## src/rtl/mem_port_arbiter_pkg.sv

```systemverilog
// Shared definitions for the data-memory port arbiter: mode encodings, port IDs, default widths.
// No logic; latency and backpressure are defined by the modules that import it.
package mem_port_arbiter_pkg;

  localparam int ADDR_W_DEF = 14;
  localparam int DATA_W_DEF = 32;

  typedef enum logic [1:0] {
    BOOT  = 2'd0,
    RUN   = 2'd1,
    DRAIN = 2'd2
  } mode_e;

  localparam logic PORT_CPU = 1'b0;
  localparam logic PORT_LD  = 1'b1;

endpackage

```

## src/rtl/mem_arb_core.sv

```systemverilog
// Two-port arbitration and memory command mux; no mode state, purely combinational.
// Latency: grant and mem_* in the same cycle as the request; the losing port sees gnt=0 and retries.
module mem_arb_core
  import mem_port_arbiter_pkg::*;
#(
  parameter int ADDR_W = ADDR_W_DEF,
  parameter int DATA_W = DATA_W_DEF
) (
  input  logic              cpu_en,
  input  logic              ld_en,
  input  logic              cpu_first,
  input  logic              cpu_req,
  input  logic              cpu_we,
  input  logic [ADDR_W-1:0] cpu_addr,
  input  logic [DATA_W-1:0] cpu_wdata,
  input  logic              ld_req,
  input  logic              ld_we,
  input  logic [ADDR_W-1:0] ld_addr,
  input  logic [DATA_W-1:0] ld_wdata,
  output logic              cpu_gnt,
  output logic              ld_gnt,
  output logic              mem_en,
  output logic              mem_we,
  output logic [ADDR_W-1:0] mem_addr,
  output logic [DATA_W-1:0] mem_wdata
);

  logic cpu_vld;
  logic ld_vld;

  assign cpu_vld = cpu_en & cpu_req;
  assign ld_vld  = ld_en & ld_req;

  // cpu_first only matters when both ports are eligible in the same cycle
  assign cpu_gnt = cpu_vld & (~ld_vld | cpu_first);
  assign ld_gnt  = ld_vld & ~cpu_gnt;

  always_comb begin
    mem_en    = 1'b0;
    mem_we    = 1'b0;
    mem_addr  = '0;
    mem_wdata = '0;
    if (cpu_gnt) begin
      mem_en    = 1'b1;
      mem_we    = cpu_we;
      mem_addr  = cpu_addr;
      mem_wdata = cpu_wdata;
    end else if (ld_gnt) begin
      mem_en    = 1'b1;
      mem_we    = ld_we;
      mem_addr  = ld_addr;
      mem_wdata = ld_wdata;
    end
  end

endmodule

```

## src/rtl/mem_port_arbiter.sv

```systemverilog
// Boot/run/drain mode machine sharing data memory between CPU and loader; MEM_ARB_RR_EN selects round-robin conflicts.
// Latency: 0-cycle grant, 1-cycle gnt->rvalid; losers and ports barred by the mode simply see gnt=0 until served.
module mem_port_arbiter
  import mem_port_arbiter_pkg::*;
#(
  parameter int ADDR_W = ADDR_W_DEF,
  parameter int DATA_W = DATA_W_DEF
) (
  input  logic              clock,
  input  logic              reset,
  input  logic              reload_req,
  input  logic              ld_done,
  input  logic              cpu_req,
  input  logic              cpu_we,
  input  logic [ADDR_W-1:0] cpu_addr,
  input  logic [DATA_W-1:0] cpu_wdata,
  input  logic              ld_req,
  input  logic              ld_we,
  input  logic [ADDR_W-1:0] ld_addr,
  input  logic [DATA_W-1:0] ld_wdata,
  input  logic [DATA_W-1:0] mem_rdata,
  output logic              cpu_gnt,
  output logic              ld_gnt,
  output logic              cpu_rvalid,
  output logic              ld_rvalid,
  output logic [DATA_W-1:0] rdata,
  output logic              mem_en,
  output logic              mem_we,
  output logic [ADDR_W-1:0] mem_addr,
  output logic [DATA_W-1:0] mem_wdata,
  output logic              cpu_hold,
  output logic [1:0]        mode,
  output logic [ADDR_W-1:0] ld_count
);

  mode_e             state;
  mode_e             state_nxt;
  logic              cpu_pend;
  logic              ld_pend;
  logic              cpu_pend_nxt;
  logic              ld_pend_nxt;
  logic              cpu_en;
  logic              ld_en;
  logic              cpu_first;
  logic [ADDR_W-1:0] cnt;

  // Reset gates the enables so nothing is granted while it is held
  assign cpu_en = ~reset & (state == RUN);
  assign ld_en  = ~reset & ((state == BOOT) | (state == RUN));

`ifdef MEM_ARB_RR_EN
  logic last_winner;

  assign cpu_first = (last_winner == PORT_LD);

  always_ff @(posedge clock) begin
    if (reset) begin
      last_winner <= PORT_LD;
    end else if (cpu_en & ld_en & cpu_req & ld_req) begin
      last_winner <= cpu_gnt ? PORT_CPU : PORT_LD;
    end
  end
`else
  assign cpu_first = 1'b1;
`endif

  mem_arb_core #(
    .ADDR_W (ADDR_W),
    .DATA_W (DATA_W)
  ) u_core (
    .cpu_en    (cpu_en),
    .ld_en     (ld_en),
    .cpu_first (cpu_first),
    .cpu_req   (cpu_req),
    .cpu_we    (cpu_we),
    .cpu_addr  (cpu_addr),
    .cpu_wdata (cpu_wdata),
    .ld_req    (ld_req),
    .ld_we     (ld_we),
    .ld_addr   (ld_addr),
    .ld_wdata  (ld_wdata),
    .cpu_gnt   (cpu_gnt),
    .ld_gnt    (ld_gnt),
    .mem_en    (mem_en),
    .mem_we    (mem_we),
    .mem_addr  (mem_addr),
    .mem_wdata (mem_wdata)
  );

  assign cpu_pend_nxt = cpu_gnt & ~cpu_we;
  assign ld_pend_nxt  = ld_gnt & ~ld_we;

  always_comb begin
    state_nxt = state;
    case (state)
      BOOT:    if (ld_done && !ld_gnt) state_nxt = RUN;
      RUN:     if (reload_req) state_nxt = DRAIN;
      // DRAIN issues no grants, so the read in flight is delivered this cycle
      DRAIN:   if (!(cpu_pend_nxt || ld_pend_nxt)) state_nxt = BOOT;
      default: state_nxt = BOOT;
    endcase
  end

  always_ff @(posedge clock) begin
    if (reset) begin
      state    <= BOOT;
      cpu_pend <= 1'b0;
      ld_pend  <= 1'b0;
      cnt      <= '0;
    end else begin
      state    <= state_nxt;
      cpu_pend <= cpu_pend_nxt;
      ld_pend  <= ld_pend_nxt;
      if (state == DRAIN && state_nxt == BOOT) begin
        cnt <= '0;
      end else if (state == BOOT && ld_gnt && ld_we && cnt != '1) begin
        cnt <= cnt + 1'b1;
      end
    end
  end

  assign cpu_rvalid = cpu_pend & ~reset;
  assign ld_rvalid  = ld_pend & ~reset;
  assign rdata      = mem_rdata;
  assign cpu_hold   = (state != RUN);
  assign mode       = state;
  assign ld_count   = cnt;

endmodule
```

## config.mk

```make
export PLATFORM = asap7
export DESIGN_NAME = mem_port_arbiter
export DESIGN_NICKNAME = d
export VERILOG_FILES = /design/src/rtl/mem_port_arbiter_pkg.sv /design/src/rtl/mem_arb_core.sv /design/src/rtl/mem_port_arbiter.sv
export SDC_FILE = /design/constraint.sdc
export NUM_CORES = 1
export LEC_CHECK = 0
export BUFFER_PORTS_ARGS = -buffer_cell BUFx2_ASAP7_75t_R
export CAP_MARGIN = 5
export CELL_PAD_IN_SITES_DETAIL_PLACEMENT = 2
export CELL_PAD_IN_SITES_GLOBAL_PLACEMENT = 2
export CORE_UTILIZATION = 19
export CORNER = BC
export DETAILED_ROUTE_END_ITERATION = 10
export PLACE_DENSITY_LB_ADDON = 0.1
export SLEW_MARGIN = 20
export SYNTH_ARGS = -nofsm -noshare
export SYNTH_HDL_FRONTEND = slang
export SYNTH_SLANG_ARGS = --single-unit
export TNS_END_PERCENT = 20
```

## constraint.sdc

```tcl
# times in ps, capacitances in fF
create_clock -name clock -period 381 [get_ports clock]
set_clock_uncertainty 10 [all_clocks]
set_input_delay 0 -clock clock [delete_from_list [all_inputs] [get_ports clock]]
set_output_delay 0 -clock clock [all_outputs]
set_load 2 [all_outputs]
```

## asap7_excerpts/config.mk

```make
# Excerpt of asap7/config.mk
# The design's config.mk overrides what is set with ?=.
export DONT_USE_CELLS          = *x1p*_ASAP7* *xp*_ASAP7*
export DONT_USE_CELLS          += SDF* ICG*
export MIN_ROUTING_LAYER       ?= M2
export MIN_CLK_ROUTING_LAYER   ?= M4
export MAX_ROUTING_LAYER       ?= M7
```

## asap7_excerpts/tech.lef

```lef
# Excerpt of asap7/lef/asap7_tech_1x_201209.lef
LAYER M2
  TYPE ROUTING ;
  DIRECTION HORIZONTAL ;
  WIDTH 0.018 ;
  PITCH 0.045 0.036 ;
END M2
LAYER M3
  TYPE ROUTING ;
  DIRECTION VERTICAL ;
  PITCH 0.036 ;
  WIDTH 0.018 ;
END M3
LAYER M4
  TYPE ROUTING ;
  DIRECTION HORIZONTAL ;
  PITCH 0.048 ;
  WIDTH 0.024 ;
END M4
LAYER M5
  TYPE ROUTING ;
  DIRECTION VERTICAL ;
  PITCH 0.048 ;
  WIDTH 0.024 ;
END M5
LAYER M6
  TYPE ROUTING ;
  DIRECTION HORIZONTAL ;
  PITCH 0.064 ;
  WIDTH 0.032 ;
END M6
LAYER M7
  TYPE ROUTING ;
  DIRECTION VERTICAL ;
  PITCH 0.064 ;
  WIDTH 0.032 ;
  TYPE ROUTING ;
  DIRECTION VERTICAL ;
END M7
# Excerpt of asap7/lef/asap7sc7p5t_28_R_1x_220121a.lef
SITE asap7sc7p5t
  CLASS CORE ;
  SIZE 0.054 BY 0.270 ;
END asap7sc7p5t
```

## asap7_excerpts/setRC.tcl

```tcl
# Excerpt of asap7/setRC.tcl
# kohm/um and fF/um, for estimates until the routed wires are extracted.
set_layer_rc -layer M2 -resistance 4.62311E-02 -capacitance 1.84542E-01
set_layer_rc -layer M3 -resistance 3.63251E-02 -capacitance 1.53955E-01
set_layer_rc -layer M4 -resistance 2.03083E-02 -capacitance 1.89434E-01
set_layer_rc -layer M5 -resistance 1.93005E-02 -capacitance 1.71593E-01
set_layer_rc -layer M6 -resistance 1.18619E-02 -capacitance 1.76146E-01
set_layer_rc -layer M7 -resistance 1.25311E-02 -capacitance 1.47030E-01
set_wire_rc -signal -resistance 3.23151E-02 -capacitance 1.73323E-01
set_wire_rc -clock -resistance 5.13971E-02 -capacitance 1.44549E-01
```

## asap7_excerpts/cells.lib

```liberty
/* Parts of the Liberty data used for synthesis and timing (excerpt, values as in the source).
   Cells: for some kinds of gate, the type with the most total area after synthesis of run 1. Some
   cells of the worst setup path after layout of run 1 are included. Some of that path's arcs have
   their delay table, with only the index points near the path's slews and loads. Where several
   tables fit an arc's edges, the slowest sets its delay; tables that set no delay on this path are
   left out. Further tables are examples, with their first few index points only. Units and nominal
   conditions, the same in each file, are given once. Other cells, attributes and tables are
   omitted. */
/* asap7/lib/NLDM/asap7sc7p5t_AO_RVT_FF_nldm_211120.lib.gz */
library (asap7sc7p5t_AO_RVT_FF_nldm_211120) {
  delay_model : table_lookup;
  capacitive_load_unit (1,ff);
  leakage_power_unit : "1pW";
  time_unit : "1ps";
  voltage_unit : "1V";
  input_threshold_pct_fall : 50;
  input_threshold_pct_rise : 50;
  nom_temperature : 0;
  nom_voltage : 0.77;
  output_threshold_pct_fall : 50;
  output_threshold_pct_rise : 50;
  slew_lower_threshold_pct_fall : 10;
  slew_lower_threshold_pct_rise : 10;
  slew_upper_threshold_pct_fall : 90;
  slew_upper_threshold_pct_rise : 90;
  operating_conditions (PVT_0P77V_0C) {
    process : 1;
    temperature : 0;
    voltage : 0.77;
  }
  lu_table_template (delay_template_7x7_x1) {
    variable_1 : input_net_transition;
    variable_2 : total_output_net_capacitance;
  }
  power_lut_template (power_template_7x7_x1) {
    variable_1 : input_transition_time;
    variable_2 : total_output_net_capacitance;
  }
  cell (AO22x1_ASAP7_75t_R) {
    area : 0.13122;
    leakage_power () {
      value : 71.8776;
    }
    pin (Y) {
      direction : output;
      function : "(A1 * A2) + (B1 * B2)";
      timing () {
        related_pin : "A2";
        timing_sense : positive_unate;
        timing_type : combinational;
        when : "(A1 * !B1 * !B2)";
        cell_rise (delay_template_7x7_x1) {
          index_1 ("40, 80");
          index_2 ("0.72, 1.44, 2.88");
          values ( \
            "24.499, 26.935, 31.2176", \
            "29.9907, 32.5045, 36.7093" \
          );
        }
      }
      internal_power () {
        related_pin : "B2";
        when : "(!A1 * !A2 * B1)";
        rise_power (power_template_7x7_x1) {
          index_1 ("5, 10, 20");
          index_2 ("0.72, 1.44, 2.88");
          values ( \
            "0.130916, 0.136269, 0.142077", \
            "0.126474, 0.131515, 0.137393", \
            "0.122539, 0.12591, 0.13069" \
          );
        }
      }
    }
    pin (A1) {
      direction : input;
      capacitance : 0.415121;
      rise_capacitance : 0.415121;
      fall_capacitance : 0.414887;
    }
    pin (A2) {
      direction : input;
      capacitance : 0.451093;
      rise_capacitance : 0.445555;
      fall_capacitance : 0.451093;
    }
    pin (B1) {
      direction : input;
      capacitance : 0.439486;
      rise_capacitance : 0.439486;
      fall_capacitance : 0.434294;
    }
    pin (B2) {
      direction : input;
      capacitance : 0.466129;
      rise_capacitance : 0.466129;
      fall_capacitance : 0.465552;
    }
  }
}
/* asap7/lib/NLDM/asap7sc7p5t_INVBUF_RVT_FF_nldm_220122.lib.gz */
library (asap7sc7p5t_INVBUF_RVT_FF_nldm_211120) {
  lu_table_template (delay_template_7x7_x1) {
    variable_1 : input_net_transition;
    variable_2 : total_output_net_capacitance;
  }
  cell (BUFx2_ASAP7_75t_R) {
    area : 0.0729;
    leakage_power () {
      value : 86.9786;
    }
    pin (Y) {
      direction : output;
      function : "A";
      timing () {
        related_pin : "A";
        timing_sense : positive_unate;
        timing_type : combinational;
        cell_rise (delay_template_7x7_x1) {
          index_1 ("10, 20, 40");
          index_2 ("1.44, 2.88");
          values ( \
            "14.375, 16.6819", \
            "17.1077, 19.4002", \
            "20.8177, 23.184" \
          );
        }
      }
    }
    pin (A) {
      direction : input;
      capacitance : 0.577042;
      rise_capacitance : 0.577042;
      fall_capacitance : 0.576706;
    }
  }
  cell (BUFx3_ASAP7_75t_R) {
    area : 0.08748;
    pin (Y) {
      direction : output;
      function : "A";
      timing () {
        related_pin : "A";
        timing_sense : positive_unate;
        timing_type : combinational;
        cell_rise (delay_template_7x7_x1) {
          index_1 ("40, 80, 160");
          index_2 ("5.76, 11.52, 23.04");
          values ( \
            "24.0605, 29.4169, 39.6587", \
            "28.8689, 34.2457, 44.549", \
            "35.0564, 40.4207, 50.6544" \
          );
        }
      }
    }
    pin (A) {
      direction : input;
      capacitance : 0.693513;
      rise_capacitance : 0.693366;
      fall_capacitance : 0.693513;
    }
  }
  cell (INVx1_ASAP7_75t_R) {
    area : 0.04374;
    pin (Y) {
      direction : output;
      function : "!A";
      timing () {
        related_pin : "A";
        timing_sense : negative_unate;
        timing_type : combinational;
        cell_rise (delay_template_7x7_x1) {
          index_1 ("40, 80");
          index_2 ("1.44, 2.88, 5.76");
          values ( \
            "15.3862, 21.4407, 30.6086", \
            "20.7902, 28.861, 41.2033" \
          );
        }
      }
    }
    pin (A) {
      direction : input;
      capacitance : 0.683716;
      rise_capacitance : 0.683678;
      fall_capacitance : 0.683716;
    }
  }
}
/* asap7/lib/NLDM/asap7sc7p5t_SIMPLE_RVT_FF_nldm_211120.lib.gz */
library (asap7sc7p5t_SIMPLE_RVT_FF_nldm_250407) {
  lu_table_template (delay_template_7x7) {
    variable_1 : input_net_transition;
    variable_2 : total_output_net_capacitance;
  }
  cell (AND3x1_ASAP7_75t_R) {
    area : 0.08748;
    pin (Y) {
      direction : output;
      function : "(A * B * C)";
      timing () {
        related_pin : "B";
        timing_sense : positive_unate;
        timing_type : combinational;
        cell_rise (delay_template_7x7) {
          index_1 ("20, 40");
          index_2 ("11.52, 23.04");
          values ( \
            "49.9277, 80.1295", \
            "53.023, 83.2383" \
          );
        }
      }
    }
    pin (A) {
      direction : input;
      capacitance : 0.653322;
      rise_capacitance : 0.652422;
      fall_capacitance : 0.653322;
    }
    pin (B) {
      direction : input;
      capacitance : 0.612447;
      rise_capacitance : 0.612447;
      fall_capacitance : 0.601276;
    }
    pin (C) {
      direction : input;
      capacitance : 0.645417;
      rise_capacitance : 0.645417;
      fall_capacitance : 0.633478;
    }
  }
}
/* asap7/lib/NLDM/asap7sc7p5t_SEQ_RVT_FF_nldm_220123.lib */
library (asap7sc7p5t_SEQ_RVT_FF_nldm_220123) {
  lu_table_template (delay_template_7x7) {
    variable_1 : input_net_transition;
    variable_2 : total_output_net_capacitance;
  }
  power_lut_template (passive_power_template_7x1) {
    variable_1 : input_transition_time;
  }
  cell (DFFHQNx1_ASAP7_75t_R) {
    area : 0.2916;
    leakage_power () {
      value : 150.698;
    }
    pin (QN) {
      direction : output;
      function : "IQN";
      timing () {
        related_pin : "CLK";
        timing_sense : non_unate;
        timing_type : rising_edge;
        cell_fall (delay_template_7x7) {
          index_1 ("10, 20");
          index_2 ("5.76, 11.52, 23.04");
          values ( \
            "51.954, 66.7169, 93.9906", \
            "54.6668, 69.46, 96.7046" \
          );
        }
      }
    }
    pin (CLK) {
      direction : input;
      capacitance : 0.52201;
      rise_capacitance : 0.517449;
      fall_capacitance : 0.52201;
      internal_power () {
        when : "(!D * !QN)";
        fall_power (passive_power_template_7x1) {
          index_1 ("5, 10, 20");
          values ( \
            "0.729938, 0.724046, 0.718802" \
          );
        }
      }
    }
    pin (D) {
      direction : input;
      capacitance : 0.62135;
      rise_capacitance : 0.62135;
      fall_capacitance : 0.619256;
    }
    ff (IQN,IQNN) {
      clocked_on : "CLK";
      next_state : "!D";
    }
  }
}
```

# Word-level counts from Yosys, hierarchy flattened
# Index checks and enable logic that the tools add are counted.
[op_classes]
mux = 12
eq_ne = 4
reduce_logical = 10
bitwise = 14
add_sub_neg = 1
[ops]
columns = ["operator", "n"]
rows = [
  ["two-way mux 32 bit", 2],
  ["two-way mux 14 bit", 2],
  ["adder 14 x 1 -> 14 bit, second input constant", 1],
  ["!= test 14 bit, second input constant", 1],
  ["AND 1 bit", 9],
  ["two-way mux 2 bit", 3],
  ["case mux 2 bit (3 select lines)", 1],
  ["logical AND 1 bit", 5],
  ["zero test 2 bit", 2],
  ["two-way mux 1 bit", 4],
  ["NOT 1 bit", 4],
  ["== test 2 x 1 -> 1 bit, second input constant", 1],
  ["== test 2 bit, second input constant", 1],
  ["!= test 2 x 1 -> 1 bit, second input constant", 1],
  ["OR reduction 2 bit", 1],
  ["zero test 1 bit", 1],
  ["logical OR 1 bit", 1],
  ["bitwise OR 1 bit", 1],
]
[totals]
elab_cells = 45
out_inout_bits = 101
ff_bits = 18

# Logic depth before layout (Yosys ltp)
# Gate-level depths: netlist of run 1.
[logic_depth]
ltp_word = 12
mapped_depth = 7

# By module
# From an unflattened synthesis of run 1, not the netlist that was laid out.
[hier_totals]
cells_unflattened = 213
hier_area_um2 = 24.232
[modules_own_cells]
columns = ["module", "n_inst", "cells_each", "area_each_um2"]
rows = [
  ["mem_port_arbiter", 1, 145, 16.096],
  ["mem_arb_core", 1, 68, 8.136],
]

# Worst setup path before layout of run 1
# Ideal clock, no wire load.
[synth_path]
path_type = "register to register"
start = "register cnt[1], in the netlist ld_count[1]"
end = "register cnt[12], in the netlist ld_count[12]"
path_slack_ps = 173.9
required_time_ps = 360.9
stages_incl_launch_ff = 6
path_buffers = 1
arrival_time_ps = 187.0
cell_sequence = "DFFHQNx1 OR5x1 BUFx6f OR3x1 OR5x1 OA211x2"
[synth_via]
elab_chain_len = 2
elab_cells_between_ends = 3
[synth_lines]
columns = ["item", "line", "source"]
rows = [
  ["start, declared", "mem_port_arbiter.sv:45", "logic [ADDR_W-1:0] cnt;"],
  ["start signal, assigned", "mem_port_arbiter.sv:117", "cnt <= cnt + 1'b1;"],
  ["parallel branches: the longest is 2 deep, another holds adder 14 x 1 -> 14 bit", "-", ""],
]
# Parallel ways; which one is timed is not known.
# A chain may end at the register's enable or synchronous reset.

# Final worst setup path of run 1
[layout_path]
start = "register state[0], in the netlist mode[0]"
end = "output port mem_wdata[13]"
[layout_via]
elab_chain_len = 7
elab_cells_between_ends = 11
[layout_lines]
columns = ["item", "line", "source"]
rows = [
  ["start, declared", "mem_port_arbiter.sv:36", "mode_e state;"],
  ["start signal, assigned", "mem_port_arbiter.sv:111", "state <= state_nxt;"],
  ["== test 2 x 1 -> 1 bit or zero test 2 bit (tied branches)", "mem_port_arbiter.sv:48, mem_port_arbiter.sv:49", ""],
  ["bitwise OR 1 bit or AND 1 bit (tied branches)", "mem_port_arbiter.sv:49, mem_port_arbiter.sv:48", ""],
  ["AND 1 bit, on equally long branches", "mem_port_arbiter.sv:49, mem_arb_core.sv:31", ""],
  ["AND 1 bit or NOT 1 bit (tied branches)", "mem_arb_core.sv:32, mem_arb_core.sv:36", ""],
  ["AND 1 bit", "mem_arb_core.sv:36", "assign ld_gnt = ld_vld & ~cpu_gnt;"],
  ["two-way mux 32 bit", "mem_arb_core.sv:48", "end else if (ld_gnt) begin"],
  ["two-way mux 32 bit *", "mem_arb_core.sv:43", "if (cpu_gnt) begin"],
  ["end, declared", "mem_port_arbiter.sv:30", "output logic [DATA_W-1:0] mem_wdata,"],
]
# Mark *: on every way between the ends. The rest lies on a longest branch, timed or not.

# Cells and area after synthesis of run 1, for the excerpt's cell types
[synth_cells_by_type]
columns = ["lib_cell", "n", "area_um2"]
rows = [
  ["AO22x1", 47, 6.167],
  ["DFFHQNx1", 18, 5.249],
  ["BUFx2", 44, 3.208],
  ["INVx1", 23, 1.006],
  ["AND3x1", 7, 0.612],
  ["BUFx3", 2, 0.175],
  ["other types (21)", 70, 8.704],
  ["all cells", 211, 25.121],
]

# Worst setup path after layout of run 1, arc by arc
# With extracted wires. A load is pins plus wire; the timer also models wire resistance, so a delay can differ from the table's value at that load.
[layout_launch]
path_type = "register to output"
launch_clk_at_ps = 38.2
[layout_arcs]
columns = ["lib_cell", "pins", "edges", "input_wire_delay_ps", "input_transition_ps", "output_load_fF", "arc_delay_ps"]
rows = [
  ["DFFHQNx1", "CLK -> QN", "rise -> fall", 0.0, 16.3, 6.25, 54.6],
  ["INVx1", "A -> Y", "fall -> rise", 0.9, 41.9, 4.17, 25.8],
  ["AND3x1", "B -> Y", "rise -> rise", 0.1, 34.8, 12.83, 54.1],
  ["BUFx3", "A -> Y", "rise -> rise", 0.5, 84.1, 18.33, 38.2],
  ["AO22x1", "A2 -> Y", "rise -> rise", 5.4, 46.8, 0.79, 25.6],
  ["BUFx2", "A -> Y", "rise -> rise", 0.1, 10.9, 2.52, 16.2],
]
[layout_path_end]
arrival_time_ps = 259.9
required_time_ps = 371.0
path_slack_ps = 111.1

==> summary.md, run 1 <==
| Metric | Value |
|---|---|
| CTS Buf Count | 3 |
| Final-report max-slew violation count | 0 |
| PwrDens | 4980 nW/um2 |
| Number of global-route vias before repair | 3117 |
| DP Wirelength | 861 um |
| CP Depth | 5 |
| Worst setup EP type | output pin |
| Average routed wire per standard cell | 2.38 um |
| Status | finished, final reports clean |
| Design Power | 0.200 mW |
| Input/output buffers | 168 |
| Final setup fails | 0 |
| Simple-gate share of the synthesized area | 19.8% |
| Dpl cell area | 36.1 um2 |
| Reg2Reg Setup Slack | 115 ps |
| Final setup TNS | 0 ps |
| CP max-delay cell | DFFHQNx1 |
| I/O pin total | 233 |
| Layout Area Growth over Synthesis | 59.8% |
| FILL cells | 813 |
| Crit path max fanout | 31 |
| Post-Synthesis Cells | 211 |
| First-pass GRT wire length | 1630 um |
| Initial core utilization | 19.4% |
| WS Path Type | register to output pin |
| Routability-driven placement congestion ratio | 0.580 |
| Dominant combinational cell family by area after synthesis | compound AO/OA/AOI/OAI gates |
| CP arrival | 260 ps |
| Unrepaired setup endpoints after global routing | no |
| Total Wirelength | 1120 um |
| Req. time, crit path | 371 ps |
| Clock sinks | 18 |
| Crit start category | register |
| Worst-margin pin slew | 118 ps |
| VDD IR max | 1480 uV |
| Post-Syn Area | 25.1 um2 |
| CTS Root Cell | BUFx4 |
| Final nets | 518 |
| Crit path from | mode[0]$_SDFF_PP0_ |
| Hold Crit Depth | 1 |
| Wire length on M4 | 180 um |
| Synth warn | 1 |
| Vias per inst | 6.07 |
| Die area | 182 um2 |
| Fin crit share | 70.8% |
| M2 WL | 328 um |
| H-tree levels | 1 |
| Ant. Diodes | 0 |
| Core Area | 130 um2 |
| Max Cap Viol | 0 |
| Post-synthesis adder-cell area fraction | 0% |
| Footprint of the multi-input gates | 15.0 um2 |
| Pre-antenna DRT Iters | 3 |
| Crit Reg-Reg Startpoint | ld_count[1]$_SDFFE_PP0P_ |
| Post-synthesis compound-gate area fraction | 40.1% |
| Die height | 13.5 um |
| CTS tree | done |
| Post-synthesis xor/xnor area fraction | 0% |
| Post-Syn Nets | 343 |
| Deepest clock path buffer count | 2 |
| Final Hold Viols | 0 |
| Gr ovfl total | 0 |
| Post-synthesis sequential area ratio | 20.9% |
| Worst skew pair latency | 38 ps |
| Leak | 22.9 nW |
| Worst stage delay on the critical path | 55 ps |
| Yosys reg bits | 18 |
| Largest net degree at the start of global routing | 50 |
| Reg2reg end | ld_count[8]$_SDFFE_PP0P_ |
| Register area | 5.25 um2 |
| Critical-path cell list | INVx1 -> AND3x1 -> BUFx3 -> AO22x1 -> BUFx2 |
| Global Route Usage Sum | 7.21% |
| Syn Area/Cell | 0.119 um2 |
| DR WL M3 | 463 um |
| Number of remaining DRC errors | 0 |
| Crit path max-delay family | buffers and inverters |
| Reg2reg path depth | 4 |
| Min-Delay Path Class | primary input to output pin |
| Die X | 13.5 um |
| Vias | 2847 |
| Rows | 42 |
| Starting DRC count in detailed routing | 32 |
| Antenna Nets Post-Route | 0 |
| CP Capture Point | mem_wdata[13] |
| Max Freq | 3.70 GHz |
| Number of distinct library cells after synthesis | 27 |
| Worst-path clk slew | 16 ps |
| Fin area | 40.2 um2 |
| Fin crit period | 270 ps |
| Share of layout cells above drive strength 1 | 66.5% |
| Crit path buffers/inverters | 3 |
| Worst rel slew slack | 63.1% |
[cell usage in the layout (no fill, tap or decap), drive strengths merged]
| cell | Yosys | layout |
|---|---|---|
| NAND2 | 4 | 4 |
| AO31 | 8 | 8 |
| AO22 | 47 | 47 |
| DFFHQN | 18 | 18 |
| NOR2 | 4 | 4 |
| AO21 | 4 | 4 |
| AOI221 | 1 | 1 |
| AND2 | 7 | 7 |
| AND4 | 3 | 3 |
| INV | 23 | 23 |
| OA21 | 2 | 2 |
| OAI21 | 2 | 2 |
| OR3 | 5 | 5 |
| AND5 | 2 | 2 |
| OR4 | 4 | 4 |
| OR5 | 4 | 4 |
| NOR3 | 3 | 3 |
| AND3 | 7 | 7 |
| OR2 | 3 | 3 |
| OA211 | 9 | 9 |
| BUF | 49 | 223 |
| NAND3 | 2 | 2 |
[cells in the mapped netlist, drive strengths merged]
cell	n	area (um2)
BUF	49	3.82
OR4	4	0.408
AO22	47	6.17
AO31	8	1.87
NAND2	4	0.408
AND4	3	0.306
NOR3	3	0.481
AND2	7	0.612
OA21	2	0.204
NOR2	4	0.350
OR2	3	0.262
OA211	9	1.05
OR3	5	0.510
INV	23	1.01
DFFHQN	18	5.25
OR5	4	0.467
OAI21	2	0.233
AO21	4	0.350
AND5	2	0.233
AOI221	1	0.204
NAND3	2	0.321
AND3	7	0.612
[cell type report]
class                   instances  share of cell area [%]
repair buffers                219                    39.8
multi-input cells             121                    37.5
flip-flops and latches         18                    13.1
well taps                      84                    6.10
inverters                      23                    2.51
clock buffers                   4                    1.05
[where the power goes]
group          switching (mW)  internal [mW]  total (mW)
clock network          0.0239         0.0252      0.0492
logic                  0.0331         0.0442      0.0774
registers             0.00117         0.0721      0.0732
[worst min path at each step]
stage / startpoint / endpoint
floorplan: reset / ld_count[13]$_SDFFE_PP0P_
global placement: mem_rdata[11] / rdata[11]
detailed placement: mem_rdata[11] / rdata[11]
CTS: cpu_we / cpu_pend$_SDFF_PP0_
global route: cpu_we / cpu_pend$_SDFF_PP0_
finish: mem_rdata[31] / rdata[31]
[worst reg2reg max path, stage by stage, from the launching register on]
cell,delay [ps]
DFFHQNx1,49
OR5x1,60
OR4x1,80
NAND2x2,33
OA211x2,28
[metal layers]
metal	GRT usage [%]	share of wire [%]
M7	0	0
M3	12.8	41
M2	11.4	29
M4	6.18	16
M5	5.82	13
M6	0	0
[sequential cells by signal, indices dropped and copies added, names as in the netlist]
signal	count
ld_count	14
mode	2
cpu_pend	1
ld_pend	1
[stage by stage]
step | util (%) | cells | hold slack [ps] | setup slack, ps
6_report | 30.9 | 469 | 2.53 | 111
4_1_cts | 30.9 | 469 | 1.99 | 107
3_5_place_dp | 27.8 | 415 | -9.96 | 110
3_3_place_gp | 27.8 | 415 | -9.96 | 112
5_1_grt | 30.9 | 469 | 2.74 | 96.9
2_1_floorplan | - | 211 | -13.3 | 174
[kinds of logic (layout without fill, tap and decap cells)]
logic type | count (synthesis) | in the layout
simple gates | 48 | 48
compound gates | 73 | 73
flops | 18 | 18
buf+inv | 72 | 246
[repair_timing]
action | in CTS | in global routing
endpoints found under the hold margin | 37 | 0
setup buffers | 0 | 0
gates resized for setup | 0 | 0
hold buffers | 50 | 0
Note: power is estimated with default switching activity, not from simulation.
==> run 2, diff against run 1 <==
--- a/config.mk
+++ b/config.mk
@@ -9,7 +9,7 @@
 export CAP_MARGIN = 5
 export CELL_PAD_IN_SITES_DETAIL_PLACEMENT = 2
 export CELL_PAD_IN_SITES_GLOBAL_PLACEMENT = 2
-export CORE_UTILIZATION = 19
+export CORE_UTILIZATION = 16
 export CORNER = BC
 export DETAILED_ROUTE_END_ITERATION = 10
 export PLACE_DENSITY_LB_ADDON = 0.1
==> constraint.sdc (replaced) <==
# times in ps, capacitances in fF
create_clock -name clock -period 240 [get_ports clock]
set_clock_uncertainty 10 [all_clocks]
set_input_delay 0 -clock clock [delete_from_list [all_inputs] [get_ports clock]]
set_output_delay 0 -clock clock [all_outputs]
set_load 2 [all_outputs]
==> run 2 against run 1 <==
  * Combinational power up 60%
  * Register-to-register slack got worse by 77 ps
  * Routed wire length rose by 1.3%
  * Count of clock-buffer cells in the layout unchanged
  * Critical path depth did not move
  * Die area increased by 16%
  * Via count is 1.9% higher
  * Sequential share of layout area decreased by 0.28 points
  * First-iteration DRC count is 44% higher
  * Largest power group unchanged
==> summary.md, run 2 (synthesis results as in run 1) <==
| Metric | Value |
|---|---|
| Vias per inst | 5.99 (was 6.07) |
| Min-Delay Path Class | primary input to register (was primary input to output pin) |
| Share of layout cells above drive strength 1 | 67.3% (was 66.5%) |
| Flop pwr share | 36.3% (was 36.7%) |
| Final WS setup | 10.7 ps (was 111 ps) |
| Number of global-route vias before repair | 3142 (was 3117) |
| First-pass GRT wire length | 1670 um (was 1630 um) |
| CTS Buf Count | 3 (unchanged) |
| Req. time, crit path | 230 ps (was 371 ps) |
| Fin crit period | 229 ps |
| H-tree levels | 1 (unchanged) |
| Cell-internal power | 0.226 mW (was 0.142 mW) |
| CTS tree | done (unchanged) |
| Clock Power Share | 24.9% (was 24.6%) |
| Final setup TNS | 0 ps (unchanged) |
| Sw Share | 29.5% (was 29.1%) |
| Max Freq | 4.36 GHz |
| FILL cells | 922 (was 813) |
| VDD IR max | 1730 uV (was 1480 uV) |
| Worst-margin pin slew | 59.4 ps (was 118 ps) |
| Comb pwr share | 38.7% (about the same) |
| Max Cap Viol | 0 (unchanged) |
| Final cell count without fillers | 484 (was 469) |
| Unrepaired setup endpoints after global routing | no (unchanged) |
| CP arrival | 219 ps (was 260 ps) |
| Core Area | 155 um2 (was 130 um2) |
| Layout Area Growth over Synthesis | 63.8% (was 59.8%) |
| Final-report max-slew violation count | 0 (unchanged) |
| DP Wirelength | 886 um (was 861 um) |
| Place WS | 39.1 ps (was 110 ps) |
| Worst-path clk slew | 17 ps (was 16 ps) |
| Leading cell types in the layout, fill and taps excluded | BUFx2, AO22x1, INVx1, DFFHQNx1, OA211x2 (unchanged) |
| CP Capture Point | mem_wdata[31] (was mem_wdata[13]) |
| Global Route Usage Sum | 6.34% (was 7.21%) |
| Crit start category | register (unchanged) |
| WS Path Type | register to output pin (unchanged) |
| Reg2reg end | ld_count[13]$_SDFFE_PP0P_ (was ld_count[8]$_SDFFE_PP0P_) |
| Leak | 24.1 nW (was 22.9 nW) |
| CTS Root Cell | BUFx4 (unchanged) |
| Hold_ws | 0.665 ps (was 2.53 ps) |
| Final nets | 525 (was 518) |
| Reg2reg path depth | 5 (was 4) |
| Fin crit share | 95.5% |
| Reg2Reg Setup Slack | 38 ps (was 115 ps) |
| Total Wirelength | 1130 um (was 1120 um) |
| Switch Pwr | 0.0943 mW (was 0.0582 mW) |
| Die height | 14.5 um (was 13.5 um) |
| Layout Utilization | 26.6% (was 30.9%) |
| Pre-antenna DRT Iters | 4 (was 3) |
| Routability-driven placement congestion ratio | 0.569 (was 0.580) |
| Fin area | 41.1 um2 (was 40.2 um2) |
| Vias | 2901 (was 2847) |
| Die area | 211 um2 (was 182 um2) |
| Status | finished, final reports clean (unchanged) |
| Worst skew pair latency | 39 ps (was 38 ps) |
| Final setup fails | 0 (unchanged) |
| Final Hold Viols | 0 (unchanged) |
| Starting DRC count in detailed routing | 46 (was 32) |
| Die X | 14.5 um (was 13.5 um) |
| Clock sinks | 18 (unchanged) |
| Rows | 46 (was 42) |
| Initial core utilization | 16.2% (was 19.4%) |
| Placed Cells | 429 (was 415) |
| Antenna Nets Post-Route | 0 (unchanged) |
| PwrDens | 7780 nW/um2 (was 4980 nW/um2) |
| Worst setup EP type | output pin (unchanged) |
| Deepest clock path buffer count | 2 (unchanged) |
| Crit Reg-Reg Startpoint | ld_count[1]$_SDFFE_PP0P_ (unchanged) |
| Crit path max fanout | 49 (was 31) |
| Design Power | 0.320 mW (was 0.200 mW) |
| Crit path from | mode[1]$_SDFF_PP0_ (was mode[0]$_SDFF_PP0_) |
| I/O pin total | 233 (unchanged) |
| Number of flip-flops in the largest register | 14 (unchanged) |
| Worst rel slew slack | 81.4% (was 63.1%) |
| Number of remaining DRC errors | 0 (unchanged) |
| Dpl cell area | 37.0 um2 (was 36.1 um2) |
| Input/output buffers | 168 (unchanged) |
| Largest net degree at the start of global routing | 51 (was 50) |
| Most common cell after layout, fill and taps aside | BUFx2 (unchanged) |
| Average routed wire per standard cell | 2.34 um (was 2.38 um) |
| Gr ovfl total | 0 (unchanged) |
| Ant. Diodes | 0 (unchanged) |
-- run 2: how the worst min path moves through the flow --
| stage | from | endpoint | cells past startpoint |
|---|---|---|---|
| 4_1_cts | reset | ld_count[13]$_SDFFE_PP0P_ | 5 |
| 2_1_floorplan | reset | ld_count[13]$_SDFFE_PP0P_ | 1 |
| 3_3_place_gp | mem_rdata[11] | rdata[11] | 0 |
| 3_5_place_dp | mem_rdata[11] | rdata[11] | 0 |
| 5_1_grt | mem_rdata[20] | rdata[20] | 1 |
| 6_report | reset | ld_count[13]$_SDFFE_PP0P_ | 5 |
-- run 2: metal layers --
layer	wire [um]	track usage (%)	vias to the layer above	share of wire, %
M2	342	10.4	1391	30
M3	424	9.84	292	37
M1	-	-	1110	-
M5	81	2.88	0	7.2
M6	0	0	0	0
M4	282	8.94	108	25
M7	0	0	-	0
-- run 2: power by group through the flow --
stage	combinational (mW)	sequential, mW	clock [mW]
floorplan	0.0592	0.120	0
global placement	0.102	0.120	0
detailed placement	0.101	0.120	0
CTS	0.125	0.116	0.0814
global route	0.131	0.116	0.0854
finish	0.124	0.116	0.0798
-- run 2: layout make-up --
| cell class | count | area (um2) | share of cell area (%) |
|---|---|---|---|
| Clock buffer | 4 | 0.423 | 1.03 |
| Inverter | 23 | 1.01 | 2.45 |
| Tap cell | 92 | 2.68 | 6.52 |
| Timing Repair Buffer | 226 | 16.7 | 40.6 |
| Multi-Input combinational cell | 121 | 15.0 | 36.6 |
| Sequential cell | 18 | 5.26 | 12.8 |
-- run 2: what timing repair did --
item                       in CTS  in global routing
hold endpoints to repair       37                  0
hold buffers                   49                  0
setup endpoints to repair       0                 15
setup buffers                   0                  2
resized for setup               0                  1
-- run 2: critical path: stages (launching register included) --
cell,delay (ps)
DFFHQNx2,47
AND2x2,23
OA211x2,28
BUFx6f,18
AO22x1,30
BUFx2,17
==> run 3, diff against run 2 <==
--- a/config.mk
+++ b/config.mk
@@ -12,8 +12,8 @@
 export CORE_UTILIZATION = 16
 export CORNER = BC
 export DETAILED_ROUTE_END_ITERATION = 10
-export PLACE_DENSITY_LB_ADDON = 0.1
-export SLEW_MARGIN = 20
+export PLACE_DENSITY = 0.83
+export SLEW_MARGIN = 0
 export SYNTH_ARGS = -nofsm -noshare
 export SYNTH_HDL_FRONTEND = slang
 export SYNTH_SLANG_ARGS = --single-unit
==> run 3 against run 2 <==
  * The run now ends with hold timing unresolved
  * Highest routed layer unchanged
  * Critical path depth is the same
  * Sequential share of layout area shrank 0.095 points
  * Non-clock buffer count grew 2
  * Final cell count grew 0.83%
  * Global-route usage grew 0.29 points
  * Register-to-register slack lost 13 ps
==> summary.md, run 3 (synthesis results as in run 1) <==
| Metric | Value |
|---|---|
| DP Wirelength | 894 um (was 886 um) |
| CTS tree | done (unchanged) |
| Fin crit share | 96.7% (was 95.5%) |
| Number of global-route vias before repair | 3218 (was 3142) |
| Vias | 3002 (was 2901) |
| Critical-path cell list | AND2x2 -> AND3x1 -> BUFx4f -> AO22x1 -> BUFx2 (was AND2x2 -> OA211x2 -> BUFx6f -> AO22x1 -> BUFx2) |
| Die X | 14.5 um (unchanged) |
| Layout Area Growth over Synthesis | 65.5% (was 63.8%) |
| Worst stage delay on the critical path | 50 ps (was 47 ps) |
| Die area | 211 um2 (unchanged) |
| First-pass GRT wire length | 1760 um (was 1670 um) |
| Total Wirelength | 1200 um (was 1130 um) |
| Input/output buffers | 168 (unchanged) |
| Worst skew pair latency | 38 ps (was 39 ps) |
| Worst-margin pin slew | 74.1 ps (was 59.4 ps) |
| Req. time, crit path | 230 ps (about the same) |
| Ant. Diodes | 0 (unchanged) |
| Die height | 14.5 um (unchanged) |
| Leak | 24.7 nW (was 24.1 nW) |
| Worst-path clk slew | 16 ps (was 17 ps) |
| VDD IR max | 2130 uV (was 1730 uV) |
| I/O pin total | 233 (unchanged) |
| Most common cell after layout, fill and taps aside | BUFx2 (unchanged) |
| Core Area | 155 um2 (unchanged) |
| Placed Cells | 430 (was 429) |
| Leading cell types in the layout, fill and taps excluded | BUFx2, AO22x1, INVx1, DFFHQNx1, OA211x2 (unchanged) |
| Pre-antenna DRT Iters | 4 (unchanged) |
| CTS Buf Count | 3 (unchanged) |
| Global Route Usage Sum | 6.63% (was 6.34%) |
| H-tree levels | 1 (unchanged) |
| Routability-driven placement congestion ratio | 0.590 (was 0.569) |
| Hold_ws | -0.392 ps (was 0.665 ps) |
| Average routed wire per standard cell | 2.47 um (was 2.34 um) |
| Largest net degree at the start of global routing | 51 (unchanged) |
| Unrepaired setup endpoints after global routing | no (unchanged) |
| Final-report max-slew violation count | 0 (unchanged) |
| Share of layout cells above drive strength 1 | 68.2% (was 67.3%) |
| Max Cap Viol | 0 (unchanged) |
| Worst rel slew slack | 76.9% (was 81.4%) |
| Initial core utilization | 16.2% (unchanged) |
| Final nets | 529 (was 525) |
| CP max-delay cell | DFFHQNx2 (unchanged) |
| Design Power | 0.323 mW (was 0.320 mW) |
| Deepest clock path buffer count | 2 (unchanged) |
| Final cell count without fillers | 488 (was 484) |
| Rows | 46 (unchanged) |
| Number of remaining DRC errors | 0 (unchanged) |
| Fin area | 41.6 um2 (was 41.1 um2) |
| Final setup TNS | 0 ps (unchanged) |
| Crit path max fanout | 50 (was 49) |
| PwrDens | 7770 nW/um2 (was 7780 nW/um2) |
| CP arrival | 222 ps (was 219 ps) |
| Antenna Nets Post-Route | 0 (unchanged) |
| Max Freq | 4.31 GHz (was 4.36 GHz) |
| Worst setup EP type | output pin (unchanged) |
| Status | finished with violations (was finished, final reports clean) |
| Fin crit period | 232 ps (was 229 ps) |
| WS Path Type | register to output pin (unchanged) |
| Final setup fails | 0 (unchanged) |
| Clock sinks | 18 (unchanged) |
| Layout Utilization | 26.8% (was 26.6%) |
| Number of flip-flops in the largest register | 14 (unchanged) |
| Dpl cell area | 37.0 um2 (about the same) |
| Final Hold Viols | 1 (was 0) |
| CTS Root Cell | BUFx4 (unchanged) |
| Starting DRC count in detailed routing | 25 (was 46) |
| Violated checks | hold timing |
| Gr ovfl total | 0 (unchanged) |
| Min-Delay Path Class | primary input to register (unchanged) |
| Crit start category | register (unchanged) |
| Vias per inst | 6.15 (was 5.99) |
[run 3: changes by cell type in the layout (fill, tap and decap cells not counted)]
| cell | before | now |
|---|---|---|
| BUFx2 | 217 | 216 |
| BUFx3 | 7 | 10 |
| BUFx4f | 1 | 2 |
| BUFx6f | 2 | 1 |
| DFFHQNx1 | 17 | 16 |
| DFFHQNx2 | 1 | 2 |
| INVx1 | 23 | 22 |
| INVx2 | 0 | 1 |
| OA211x2 | 9 | 11 |
[run 3: metal layers]
metal | share of wire (%) | up-vias | global-route usage, % | wire length, um
M3 | 43 | 313 | 12.2 | 514
M7 | 0 | - | 0 | 0
M4 | 18 | 97 | 6.31 | 220
M2 | 32 | 1468 | 11.6 | 391
M1 | - | 1124 | - | -
M5 | 6.5 | 0 | 2.58 | 78
M6 | 0 | 0 | 0 | 0
[run 3: final timing paths]
path	startpoint	end	slack, ps	cells past startpoint
max reg2reg	ld_count[3]$_SDFFE_PP0P_	ld_count[10]$_SDFFE_PP0P_	25	5
min	ld_we	ld_pend$_SDFF_PP0_	-0.4	5
min reg2reg	ld_count[3]$_SDFFE_PP0P_	ld_count[3]$_SDFFE_PP0P_	43	2
max	mode[1]$_SDFF_PP0_	mem_wdata[26]	8	5
[run 3: cell type report]
cell class                 instances  area [um2]
timing repair buffer             228        16.9
tap                               92        2.68
multi-input combinational        123        15.3
inverter                          23        1.02
clock buffer                       4       0.423
sequential                        18        5.28
fill                             924         113
[run 3: what timing repair did]
action | 4_1_cts | 5_1_grt
gates resized for setup | 3 | 2
hold buffers | 48 | 0
endpoints found under the setup margin | 47 | 34
cloned | 1 | 1
pin swaps | 1 | 1
hold endpoints to repair | 37 | 0
setup buffers | 0 | 4
[run 3: worst max-delay path, delay by kind of cell (launching register included)]
family	cells	cell delay (ps)
AOI/OAI and AO/OA	1	29
buffers and inverters	2	41
DFF	1	50
and+or+nand+nor	2	44
[run 3: report_power, final]
group | switching [mW] | internal (mW)
clock network | 0.0378 | 0.0401
logic | 0.0562 | 0.0727
registers | 0.00166 | 0.115
total | 0.0957 | 0.227
[run 3: through the flow]
| step | hold WS, ps | worst slack, ps |
|---|---|---|
| detailed placement | -9.96 | 22.5 |
| global route | 0.685 | 2.30 |
| global placement | -9.96 | 25.8 |
| CTS | 0.402 | 4.29 |
| finish | -0.392 | 8.04 |
| floorplan | -13.3 | 32.9 |
